$ cat src/rtl/gate_sweep_ctrl.sv
// Sweeps all 32 operand/opcode vectors through an external gate mux, captures the
// resulting truth table and counts bits that differ from the golden gate behaviour.
module gate_sweep_ctrl #(
    parameter int unsigned STEP_CYCLES = 4
) (
    input  logic        clk,
    input  logic        rst_n,
    input  logic        start,
    input  logic        abort,
    input  logic        manual,
    input  logic        SW0,
    input  logic        SW1,
    input  logic [2:0]  SW2,
    output logic        mux_a,
    output logic        mux_b,
    output logic [2:0]  mux_sel,
    input  logic        mux_y,
    output logic        LED,
    output logic        busy,
    output logic        done,
    output logic [31:0] table_out,
    output logic [5:0]  mismatch_cnt
);

    typedef enum logic [1:0] {StIdle, StApply, StDone} state_e;

    localparam logic [7:0] LastDwell = 8'(STEP_CYCLES - 1);

    state_e     state;
    logic [2:0] op;
    logic [1:0] vec;
    logic [7:0] dwell;
    logic       golden;
    logic [4:0] idx;

    assign idx = {op, vec};

    always_comb begin
        golden = 1'b0;
        unique case (op)
            3'd0: golden = ~vec[0];
            3'd1: golden = vec[0];
            3'd2: golden = ~(vec[0] ^ vec[1]);
            3'd3: golden = vec[0] ^ vec[1];
            3'd4: golden = vec[0] | vec[1];
            3'd5: golden = ~(vec[0] | vec[1]);
            3'd6: golden = vec[0] & vec[1];
            3'd7: golden = ~(vec[0] & vec[1]);
            default: golden = 1'b0;
        endcase
    end

    // Switch pass-through only while idle; the sweep owns the mux otherwise.
    always_comb begin
        mux_a   = 1'b0;
        mux_b   = 1'b0;
        mux_sel = 3'd0;
        if (state == StApply) begin
            mux_a   = vec[0];
            mux_b   = vec[1];
            mux_sel = op;
        end else if (state == StIdle && manual) begin
            mux_a   = SW0;
            mux_b   = SW1;
            mux_sel = SW2;
        end
    end

    always_ff @(posedge clk or negedge rst_n) begin
        if (!rst_n) begin
            state        <= StIdle;
            op           <= 3'd0;
            vec          <= 2'd0;
            dwell        <= 8'd0;
            busy         <= 1'b0;
            done         <= 1'b0;
            LED          <= 1'b0;
            table_out    <= 32'd0;
            mismatch_cnt <= 6'd0;
        end else begin
            LED  <= mux_y;
            done <= 1'b0;
            case (state)
                StIdle: begin
                    if (start && !abort) begin
                        state        <= StApply;
                        busy         <= 1'b1;
                        table_out    <= 32'd0;
                        mismatch_cnt <= 6'd0;
                        op           <= 3'd0;
                        vec          <= 2'd0;
                        dwell        <= 8'd0;
                    end
                end
                StApply: begin
                    if (abort) begin
                        state <= StIdle;
                        busy  <= 1'b0;
                    end else if (dwell == LastDwell) begin
                        table_out[idx] <= mux_y;
                        if (mux_y != golden && mismatch_cnt != 6'h3f) begin
                            mismatch_cnt <= mismatch_cnt + 6'd1;
                        end
                        dwell <= 8'd0;
                        vec   <= vec + 2'd1;
                        if (vec == 2'd3) begin
                            op <= op + 3'd1;
                        end
                        if (op == 3'd7 && vec == 2'd3) begin
                            state <= StDone;
                            busy  <= 1'b0;
                            done  <= 1'b1;
                        end
                    end else begin
                        dwell <= dwell + 8'd1;
                    end
                end
                StDone: begin
                    state <= StIdle;
                end
                default: begin
                    state <= StIdle;
                end
            endcase
        end
    end

endmodule

$ cat config.mk
export PLATFORM = ihp-sg13g2
export DESIGN_NAME = gate_sweep_ctrl
export DESIGN_NICKNAME = d
export VERILOG_FILES = /design/src/rtl/gate_sweep_ctrl.sv
export SDC_FILE = /design/constraint.sdc
export NUM_CORES = 1
export LEC_CHECK = 0
export BUFFER_PORTS_ARGS = -buffer_cell sg13g2_buf_4
export CELL_PAD_IN_SITES_DETAIL_PLACEMENT = 0
export CELL_PAD_IN_SITES_GLOBAL_PLACEMENT = 1
export CORE_MARGIN = 22
export CORE_UTILIZATION = 41
export CTS_BUF_LIST = sg13g2_buf_4
export CTS_CLUSTER_SIZE = 8
export DETAILED_ROUTE_END_ITERATION = 10
export PLACE_DENSITY_LB_ADDON = 0.12
export SLEW_MARGIN = 30
export SYNTH_ARGS = -nofsm -noshare
export SYNTH_HDL_FRONTEND = slang
export SYNTH_SLANG_ARGS = --single-unit
$ cat constraint.sdc
create_clock -name clk -period 1.3 [get_ports clk]
set_input_delay 0 -clock clk [delete_from_list [all_inputs] [get_ports clk]]
set_output_delay 0 -clock clk [all_outputs]
set_load 0.005 [all_outputs]
Word level (Yosys, flattened, before mapping)
Index checks and enable logic that the tools add are counted.
{ "op_classes": {"reduce_logical": 15, "add_sub_neg": 4, "n_bitwise": 7, "mux": 46, "order_cmp": 2, "n_eq_ne": 19} }
{ "ops": {"columns": ["op", "count"], "rows": [
  ["$mux 32", 3],
  ["$pmux 32 s2", 1],
  ["$bwmux 32", 1],
  ["$mux 6", 4],
  ["$mux 8", 3],
  ["$mux 3", 6],
  ["$pmux 8 s2", 1],
  ["$mux 2", 7],
  ["$mux 1", 13],
  ["$eq 3x3->1 const B", 4],
  ["$pmux 6 s2", 1],
  ["$reduce_and 5->1", 2],
  ["$add 8x1->8 const B", 1],
  ["$eq 8x2->1 const B", 1],
  ["$ne 2x1->1 const B", 4],
  ["$pmux 1 s8", 1],
  ["$pmux 2 s2", 2],
  ["$reduce_and 4->1", 2],
  ["$add 6x1->6 const B", 1],
  ["$eq 3x2->1 const B", 2],
  ["$lt 5x6->1 const B", 1],
  ["$ne 3x2->1 const B", 2],
  ["$ne 6x6->1 const B", 1],
  ["$pmux 3 s2", 1],
  ["other kinds (20)", 28]
]} }
{ "word_totals": {"elab_cells": 102, "register_bits": 56, "input_bits": 11} }

Longest topological paths before layout
Gate-level depths: netlist of the first run.
{ "logic_depth": {"ltp_word": 9, "ltp_mapped": 8, "depth_no_buf": 6} }

Worst setup path before layout of the first run
OpenSTA, ideal clock, no wires.
{ "synth_path": {"path_kind": "register to register", "start": "register dwell[2]", "end": "register table_out[19]", "n_path_buf": 2, "stages_incl_launch_ff": 8, "path_slack_ps": 82, "arrival_ps": 1088, "cell_sequence": "dfrbpq_1 > nor4_2 > nand4_1 > nor2_2 > buf_4 > nand3_1 > buf_4 > o21ai_1"} }
{ "synth_between": {"elab_chain_cells": 3} }
{ "synth_lines": {"columns": ["element", "line_no", "rtl"], "rows": [
  ["start, declared", "32", "logic [7:0] dwell;"],
  ["start signal, assigned", "115", "dwell <= dwell + 8'd1;"],
  ["$eq 8x2->1", "99", "end else if (dwell == LastDwell) begin"],
  ["$ne 2x1->1 (no source line)", null, null],
  ["$reduce_and 4->1 (no source line)", null, null],
  ["end signal, assigned by index", "100", "table_out[idx] <= mux_y;"],
  ["end, declared", "21", "output logic [31:0] table_out,"]
]} }
Every way passes these cells.
A chain may end at the register's enable or synchronous reset.

Worst setup path in the final report of the first run
{ "layout_path": {"start": "register dwell[4]", "end": "register op[1]"} }
{ "layout_between": {"elab_chain_cells": 3} }
{ "layout_lines": {"columns": ["element", "line_no", "rtl"], "rows": [
  ["$eq 8x2->1", "99", null],
  ["$ne 2x1->1 (no source line)", null, null],
  ["$reduce_and 5->1 (no source line)", null, null],
  ["end signal, assigned", "107", "op <= op + 3'd1;"],
  ["end, declared", "30", "logic [2:0] op;"]
]} }
Every way passes these cells.

==> key figures, run 1 <==
Detailed routing
  – Vias per Instance: 6.23
  – Post-Route WL: 11.5 mm
  – Antenna violation net count after detailed routing: 0
  – Vias: 2652
  – Initial DRC Count: 117
  – DR WL/cell: 27.1 um
  – DRC viols: 0
  – TritonRoute pass-1 iters: 4

STA
  – Hold_ws: 0.0442 ns
  – Final Setup Violations: 0
  – Tmin final: 1.22 ns
  – RSZ-0062 raised after global routing: yes
  – Pins over their fanout limit: 0
  – Endpoints failing hold: 0
  – Fmax: 0.817 GHz
  – Relative slew slack: 90.9%
  – Slew @ Worst Pin: 0.229 ns
  – Slew Limit Fails: 0
  – Setup WS post-layout: 0.0767 ns
  – Period utilisation layout: 94.1%
  – Final Skew: 0.00522 ns
  – Fin Setup TNS: 0 ns

Clock network
  – Clock buffer count from CTS: 9
  – CTS tree: done
  – Worst skew pair latency: 0.24 ns
  – Clock Tree Root: buf_4
  – CTS H-Tree Depth: 3
  – CTS max path bufs: 2
  – # clock sinks: 56
  – CTS clk-pin slew, worst paths: 0.05 ns

Logic synthesis
  – Yosys warns: 1
  – Largest cells by area after synthesis: dfrbpq_1 (53%), o21ai_1 (14%), a21oi_1 (6.8%), nor2_1 (3.9%), buf_1 (2.5%)
  – Compound-gate portion of the synthesized area: 22.4%
  – Synthesized flop and latch total: 56
  – Yosys top cell area share: 52.8%
  – Cell count after synthesis: 323
  – Synth Cell Area: 5200 um^2
  – Mux contribution to synthesized area: 1.05%
  – Syn nets: 334
  – Seq/Total Area, Yosys: 52.8%
  – Largest family of logic cells by synthesized area: compound AO/OA/AOI/OAI gates
  – Post-synth cell types: 25
  – Synth Area per Inst: 16.1 um^2
  – Xor/xnor share of the synthesized area: 2.51%
  – Synth area leader: dfrbpq_1
  – Ys flop type: dfrbpq_1
  – Simple-Gate Fraction of Synth Area: 16.5%

Floorplanning
  – Io pins: 57
  – Initial core utilization: 42.2%
  – Die Area: 24500 um^2
  – Row count: 29
  – Chip width: 157 um
  – Tap cells: 0
  – Die height: 157 um
  – Core area: 12300 um^2

Power
  – Sw frac: 24.8%
  – P per Cell Area: 642 nW/um^2
  – Leakage: 402 nW
  – Gate power share: 23.0%
  – Clock power frac: 14.7%
  – Overall power: 4.17 mW
  – Worst vdd ir: 7540 uV
  – Switch Pwr: 1.03 mW
  – Flop pwr share: 62.3%
  – Internal: 3.14 mW

Cells and area
  – Layout Cells excl Fill: 426
  – Share of cells above drive strength 1: 21.1%
  – Most common cell after layout, fill and taps aside: o21ai_1
  – Final core occ: 52.8%
  – Fin nets: 439
  – Finished Cell Area: 6500 um^2
  – Fillers: 704
  – Ant diodes: 0
  – Most frequent cells in the layout: o21ai_1 (80), buf_4 (73), dfrbpq_1 (56)
  – Layout area overhead: 25.1%

Worst setup path
  – WP data required: 1.42 ns
  – Worst path slowest cell: a21oi_1
  – CP Cell Sequence: nor4_2 -> and4_1 -> buf_2 -> nand2_1 -> a21oi_1 -> nor2b_1 -> o21ai_1
  – Startpoint types: flop
  – Worst Setup Path Type: flop to flop
  – CP arrival: 1.35 ns
  – Max stage delay on crit path: 0.20 ns
  – Worst Setup End Kind: flop
  – Crit-path max FO: 4

Place
  – Area post-placement: 6260 um^2
  – Post-DP HPWL: 8.88 mm
  – RD Place Congestion: 0.492
  – Pre-CTS setup slack: 0.00503 ns
  – I/O Buffers: 56
  – Dpl cells: 411

Global route
  – Busiest grt layer: Metal2
  – Antenna violations before repair: 0
  – First-pass GRT wire length: 17.5 mm
  – Metal2 Resource Use GR: 16.1%
  – Vias in the first global route: 2655
  – Overflow after GRT: 0
  – Metal3 Track Usage GR: 10.3%
  – Largest net degree at the start of global routing: 9
  – Routing usage on Metal4: 0.0759%
  – Total track usage: 6.45%

Status
  – Status: complete, no violations

Min path
  – Worst hold path type: primary input to flop

Run
  – Max_cap viols: 0
-- cell families after synthesis --
| kind of cell | Yosys count |
|---|---|
| and+or+nand+nor | 97 |
| DFF | 56 |
| xor gates and xnor gates | 9 |
| AOI/OAI and AO/OA | 127 |
| buffers and inverters | 31 |
| muxes | 3 |
-- final timing paths --
path | startpoint | endpoint | slack [ns] | cells after the start
hold reg to reg | table_out[6] | table_out[6] | 0.30 | 2
setup / recovery | dwell[4] | op[1] | 0.08 | 7
max in group asynchronous | rst_n | table_out[19] | 0.50 | 4
hold / removal | abort | mismatch_cnt[1] | 0.04 | 4
min in group asynchronous | rst_n | mismatch_cnt[0] | 0.34 | 2
setup reg to reg | dwell[4] | op[1] | 0.08 | 7
-- power groups by stage --
stage	registers, mW	clock network, mW	logic (mW)
2_1_floorplan	2.59	0	0.547
3_3_place_gp	2.63	0	0.918
3_5_place_dp	2.63	0	0.929
4_1_cts	2.60	0.638	0.941
5_1_grt	2.61	0.701	1.05
6_report	2.60	0.612	0.962
-- routing by layer --
metal | share of wire [%] | wire length, um | vias to the layer above
Metal2 | 53 | 6160 | 1214
Metal1 | - | - | 1390
Metal3 | 44 | 5110 | 48
Metal5 | 0 | 0 | -
Metal4 | 2.3 | 265 | 0
-- critical path, delay by kind of cell, from the launching register on --
kind | cells | cell delay, ns
and+or+nand+nor | 4 | 0.56
AOI/OAI and AO/OA | 2 | 0.26
DFF | 1 | 0.19
buffers and inverters | 1 | 0.10
-- synth_stat cells (4+ instances only) --
cell	n
inv_1	7
nand2b_1	7
dfrbpq_1	56
and2_1	9
nand4_1	7
a21oi_1	39
nand3_1	8
nor2_1	28
buf_4	4
nand2_1	15
nor3_1	4
nor2b_1	9
buf_1	18
o21ai_1	80
xnor2_1	4
xor2_1	5
a22oi_1	8
-- sequential cells by signal (all words and copies together) (netlist names) --
register / flops
table_out: 32
dwell: 8
mismatch_cnt: 6
op: 3
state: 2
vec: 2
LED: 1
busy: 1
done: 1
-- area by class of cell --
| class | instances | area, um^2 | area share (%) |
|---|---|---|---|
| Clock buffer | 9 | 131 | 2.01 |
| Sequential cell | 56 | 2740 | 42.2 |
| Multi-Input combinational cell | 236 | 2220 | 34.1 |
| Timing Repair Buffer | 118 | 1370 | 21.1 |
| Inverter | 7 | 38.1 | 0.586 |
-- repair_timing --
item	CTS	global route
hold endpoints to repair	8	0
setup endpoints to repair	1	44
setup buffers	0	3
pin swaps	0	5
hold buffers	3	0
resized for setup	1	10
Note: power is estimated with default switching activity, not from simulation.
==> run 2, diff against run 1 <==
- CORE_UTILIZATION: 41 -> 35
==> run 2 against run 1 <==
Via count grew 1.7%; critical path depth grew 1; flip-flop and latch count is the same; sequential share of layout area shrank 0.64 points; combinational power grew 5%; global-route usage shrank 0.51 points; setup slack lost 0.0098 ns; non-clock buffer count grew 13.
==> key figures, run 2 (same netlist as run 1, synthesis figures left out) <==
Run
  – Max_cap viols: 0

Detailed routing
  – Antenna violation net count after detailed routing: 0
  – DR WL/cell: 27.6 um
  – Initial DRC Count: 96
  – Post-Route WL: 12.1 mm
  – Vias: 2698
  – TritonRoute pass-1 iters: 4
  – Vias per Instance: 6.15
  – DRC viols: 0

Place
  – Area post-placement: 6340 um^2
  – I/O Buffers: 56
  – RD Place Congestion: 0.491
  – Post-DP HPWL: 9.69 mm
  – Dpl cells: 423

Global route
  – Busiest grt layer: Metal2
  – Routing usage on Metal4: 0%
  – Vias in the first global route: 2763
  – Overflow after GRT: 0
  – Metal2 Resource Use GR: 15.9%
  – Total track usage: 5.94%
  – Metal3 Track Usage GR: 8.75%
  – Largest net degree at the start of global routing: 9
  – Antenna violations before repair: 0
  – First-pass GRT wire length: 18.8 mm

Clock network
  – CTS H-Tree Depth: 3
  – Worst skew pair latency: 0.24 ns
  – CTS max path bufs: 2
  – Clock Tree Root: buf_4
  – Clock buffer count from CTS: 9
  – # clock sinks: 56
  – CTS tree: done
  – CTS clk-pin slew, worst paths: 0.05 ns

Worst setup path
  – Worst Setup Path Type: flop to flop
  – Crit-path max FO: 3
  – Worst Setup End Kind: flop
  – CP arrival: 1.36 ns
  – Startpoint types: flop
  – WP data required: 1.43 ns

Power
  – Switch Pwr: 1.04 mW
  – Internal: 3.16 mW
  – Clock power frac: 14.3%
  – Sw frac: 24.8%
  – Leakage: 538 nW
  – Flop pwr share: 61.7%
  – P per Cell Area: 635 nW/um^2
  – Worst vdd ir: 6860 uV
  – Gate power share: 24.0%

Cells and area
  – Share of cells above drive strength 1: 21.2%
  – Most common cell after layout, fill and taps aside: o21ai_1
  – Final core occ: 45.0%
  – Layout Cells excl Fill: 439
  – Finished Cell Area: 6610 um^2
  – Footprint of the multi-input gates: 2240 um^2
  – FF+latch area: 2750 um^2
  – Fin nets: 452
  – Max FFs per register: 32
  – Most frequent cells in the layout: o21ai_1 (80), buf_4 (70), dfrbpq_1 (54), buf_1 (54), a21oi_1 (36)
  – Layout area overhead: 27.2%
  – Leading registers by flop count: table_out (32), dwell (8), mismatch_cnt (6)
  – Biggest register: table_out
  – Fillers: 930
  – Ant diodes: 0

STA
  – Final Setup Violations: 0
  – Endpoints failing hold: 0
  – Relative slew slack: 90.7%
  – Final Skew: 0.00480 ns
  – RSZ-0062 raised after global routing: yes
  – Pins over their fanout limit: 0
  – Period utilisation layout: 94.9%
  – Slew @ Worst Pin: 0.233 ns
  – Slew Limit Fails: 0
  – Tmin final: 1.23 ns
  – Fmax: 0.811 GHz

Floorplanning
  – Initial core utilization: 35.4%
  – Chip width: 166 um
  – Die height: 166 um
  – Row count: 32
  – Core area: 14700 um^2
  – Die Area: 27500 um^2
  – Tap cells: 0
  – Io pins: 57

Min path
  – Worst hold path type: primary input to flop

Status
  – Status: complete, no violations
run 2: changes by cell type in the layout (fill, tap and decap cells not counted), moves of 2 or more:
| cell | change |
|---|---|
| buf_4 | -3 |
| dfrbpq_1 | -2 |
| dfrbpq_2 | +2 |
| buf_1 | +16 |
run 2: cell type report:
type	count	share of cell area, %
clock buffers	9	1.98
inverters	7	0.576
multi-input cells	236	33.8
flip-flops and latches	56	41.5
repair buffers	131	22.1
run 2: through the flow:
| step | hold slack (ns) | setup slack, ns | TNS [ns] | power (mW) |
|---|---|---|---|---|
| after global routing | 0.0281 | -0.0526 | -0.355 | 4.40 |
| after floorplan | 0.0322 | 0.0824 | 0 | 3.14 |
| final | 0.0309 | 0.0668 | 0 | 4.20 |
| after global placement | 0.135 | 0.0148 | 0 | 3.58 |
| after detailed placement | 0.136 | -0.0504 | -0.263 | 3.59 |
| after CTS | 0.0145 | 0.00124 | 0 | 4.20 |
run 2: path summary, 6_finish.rpt:
check,startpoint,end,slack (ns),depth (start not counted)
setup / recovery,dwell[4],vec[1],0.07,8
max in group asynchronous,rst_n,table_out[3],0.49,4
hold reg to reg,table_out[2],table_out[2],0.30,2
min in group asynchronous,rst_n,dwell[4],0.34,2
setup reg to reg,dwell[4],vec[1],0.07,8
hold / removal,abort,mismatch_cnt[1],0.03,4
run 2: layer usage:
| layer | share of wire, % | wire, um | up-vias |
|---|---|---|---|
| Metal1 | - | - | 1417 |
| Metal2 | 57 | 6880 | 1230 |
| Metal3 | 41 | 4980 | 51 |
| Metal4 | 2.1 | 258 | 0 |
| Metal5 | 0 | 0 | - |
run 2: timing repair:
action                                  in CTS  in global routing
hold buffers                                 3                  0
resized for setup                            0                 17
hold endpoints to repair                     9                  0
setup buffers                                1                  3
pin swaps                                    2                 15
endpoints found under the setup margin      25                 42
run 2: critical path, stage by stage (launching register included):
cell and delay [ns]:
dfrbpq_2 0.19, nor4_2 0.17, nand4_1 0.12, buf_2 0.12
a21oi_1 0.20, buf_1 0.14, o21ai_1 0.05, a22oi_1 0.09
inv_1 0.04
run 2: power by group through the flow:
stage,Combinational (mW),Clock (mW),Sequential [mW]
2_1_floorplan,0.547,0,2.59
5_1_grt,1.11,0.688,2.60
6_report,1.01,0.601,2.59
4_1_cts,0.982,0.629,2.59
3_3_place_gp,0.960,0,2.62
3_5_place_dp,0.969,0,2.63
==> run 3, diff against run 2 <==
- CORE_ASPECT_RATIO: not set -> 1.25
==> run 3 against run 2 <==
Hold slack better by 0.0029 ns; combinational power down 6%; die area is 0.24% higher; global-route usage rose by 0.14 points; routed wire length shrank 0.35%; utilization increased by 0.54 points; count of clock-buffer cells in the layout unchanged; sequential power is essentially flat; highest routed layer unchanged; critical path depth shrank 1; total power down 0.58%.
==> key figures, run 3 (same netlist as run 1, synthesis figures left out) <==
Cells and area
  – Most frequent cells in the layout: o21ai_1 (80), buf_4 (71), dfrbpq_1 (53)
  – Leading registers by flop count: table_out (32), dwell (8), mismatch_cnt (6)
  – Biggest register: table_out
  – Ant diodes: 0
  – Final core occ: 45.5%
  – Share of cells above drive strength 1: 21.2%
  – Footprint of the multi-input gates: 2220 um^2
  – Fin nets: 443
  – Layout Cells excl Fill: 430
  – Most common cell after layout, fill and taps aside: o21ai_1
  – Layout area overhead: 25.8%
  – Fillers: 884
  – FF+latch area: 2750 um^2
  – Finished Cell Area: 6540 um^2
  – Max FFs per register: 32

Global route
  – First-pass GRT wire length: 18.8 mm
  – Largest net degree at the start of global routing: 9
  – Routing usage on Metal4: 0%
  – Total track usage: 6.08%
  – Vias in the first global route: 2757
  – Antenna violations before repair: 0
  – Overflow after GRT: 0
  – Metal2 Resource Use GR: 16.2%
  – Busiest grt layer: Metal2
  – Metal3 Track Usage GR: 8.94%

Detailed routing
  – DR WL/cell: 28.1 um
  – Antenna violation net count after detailed routing: 0
  – TritonRoute pass-1 iters: 4
  – DRC viols: 0
  – Metal2 WL: 6.81 mm
  – Metal4 wire len: 160 um
  – Post-Route WL: 12.1 mm
  – Metal3 wire length: 5.11 mm
  – Initial DRC Count: 106
  – Vias per Instance: 6.22
  – Vias: 2673

Floorplanning
  – Initial core utilization: 36.2%
  – Tap cells: 0
  – Die Area: 27600 um^2
  – Die height: 180 um
  – Chip width: 153 um
  – Row count: 35
  – Core area: 14400 um^2
  – Io pins: 57

Power
  – Overall power: 4.18 mW
  – P per Cell Area: 639 nW/um^2
  – Worst vdd ir: 5050 uV
  – Clock power frac: 14.6%
  – Flop pwr share: 62.7%
  – Internal: 3.14 mW
  – Leakage: 523 nW
  – Switch Pwr: 1.04 mW
  – Gate power share: 22.7%
  – Sw frac: 24.9%

Clock network
  – Clock Tree Root: buf_4
  – Clock buffer count from CTS: 9
  – # clock sinks: 56
  – CTS tree: done
  – Worst skew pair latency: 0.24 ns
  – CTS H-Tree Depth: 3
  – CTS clk-pin slew, worst paths: 0.05 ns
  – CTS max path bufs: 2

STA
  – Hold_ws: 0.0338 ns
  – Slew Limit Fails: 0
  – Pins over their fanout limit: 0
  – RSZ-0062 raised after global routing: yes
  – Fmax: 0.823 GHz
  – Slew @ Worst Pin: 0.233 ns
  – Setup WS post-layout: 0.0855 ns
  – Endpoints failing hold: 0
  – Tmin final: 1.21 ns
  – Period utilisation layout: 93.4%
  – Relative slew slack: 90.7%
  – Fin Setup TNS: 0 ns
  – Final Setup Violations: 0
  – Final Skew: 0.00859 ns

Worst setup path
  – Worst Setup End Kind: flop
  – CP arrival: 1.34 ns
  – Reg2reg start: dwell[4]
  – Crit-path max FO: 5
  – WP data required: 1.42 ns
  – Worst Setup Path Type: flop to flop
  – Critical Path Start: dwell[4]
  – Startpoint types: flop

Min path
  – Worst hold path type: primary input to flop
  – HP Start: abort

Status
  – Status: complete, no violations

Place
  – Post-DP HPWL: 9.63 mm
  – RD Place Congestion: 0.519
  – I/O Buffers: 56
  – Pre-CTS setup slack: -0.0515 ns
  – Area post-placement: 6270 um^2
  – Dpl cells: 415

Run
  – Max_cap viols: 0
run 3: cell types whose count changed in the layout (fill, tap and decap cells not counted):
cell / previous run / this run
a21oi_1: 36 / 37
a21oi_2: 3 / 2
and4_1: 2 / 3
and4_2: 1 / 0
buf_1: 54 / 44
buf_4: 70 / 71
dfrbpq_1: 54 / 53
dfrbpq_2: 2 / 3
nor2_1: 27 / 28
nor2_2: 2 / 1
nor3_1: 3 / 4
nor3_2: 1 / 0
run 3: area by class of cell:
class	instances	share of cell area (%)
Inverter	7	0.583
Timing Repair Buffer	122	21.4
Multi-Input combinational cell	236	33.9
Sequential cell	56	42.0
Clock buffer	9	2.00
run 3: critical path, cell delays in order (launching register included):
cell      delay, ns
dfrbpq_2       0.20
nor4_2         0.15
nand4_1        0.11
buf_2          0.11
buf_1          0.13
a21oi_2        0.13
and4_1         0.20
o21ai_1        0.07
run 3: repair_timing:
action,in CTS,in global routing
setup buffers,1,4
pin swaps,2,10
resized for setup,0,15
hold buffers,3,0
setup endpoints to repair,17,44
hold endpoints to repair,7,0
run 3: worst paths after layout:
check                                   to  slack, ns  cells after the start
setup / recovery           mismatch_cnt[2]       0.09                      7
hold / removal             mismatch_cnt[1]       0.03                      4
setup reg to reg           mismatch_cnt[2]       0.09                      7
hold reg to reg              table_out[20]       0.30                      2
max in group asynchronous    table_out[10]       0.45                      4
min in group asynchronous            op[1]       0.34                      2
run 3: routing by layer:
metal | part of all wire (%) | up-vias
Metal4 | 1.3 | 0
Metal3 | 42 | 29
Metal2 | 56 | 1250
Metal5 | 0 | -
Metal1 | - | 1394
run 3: power groups by stage:
stage                     Combinational, mW  Sequential, mW  Clock [mW]
after global routing                   1.06            2.63       0.695
after global placement                0.913            2.65           0
after floorplan                       0.547            2.59           0
after detailed placement              0.923            2.65           0
after CTS                             0.938            2.61       0.635
final                                 0.948            2.62       0.609
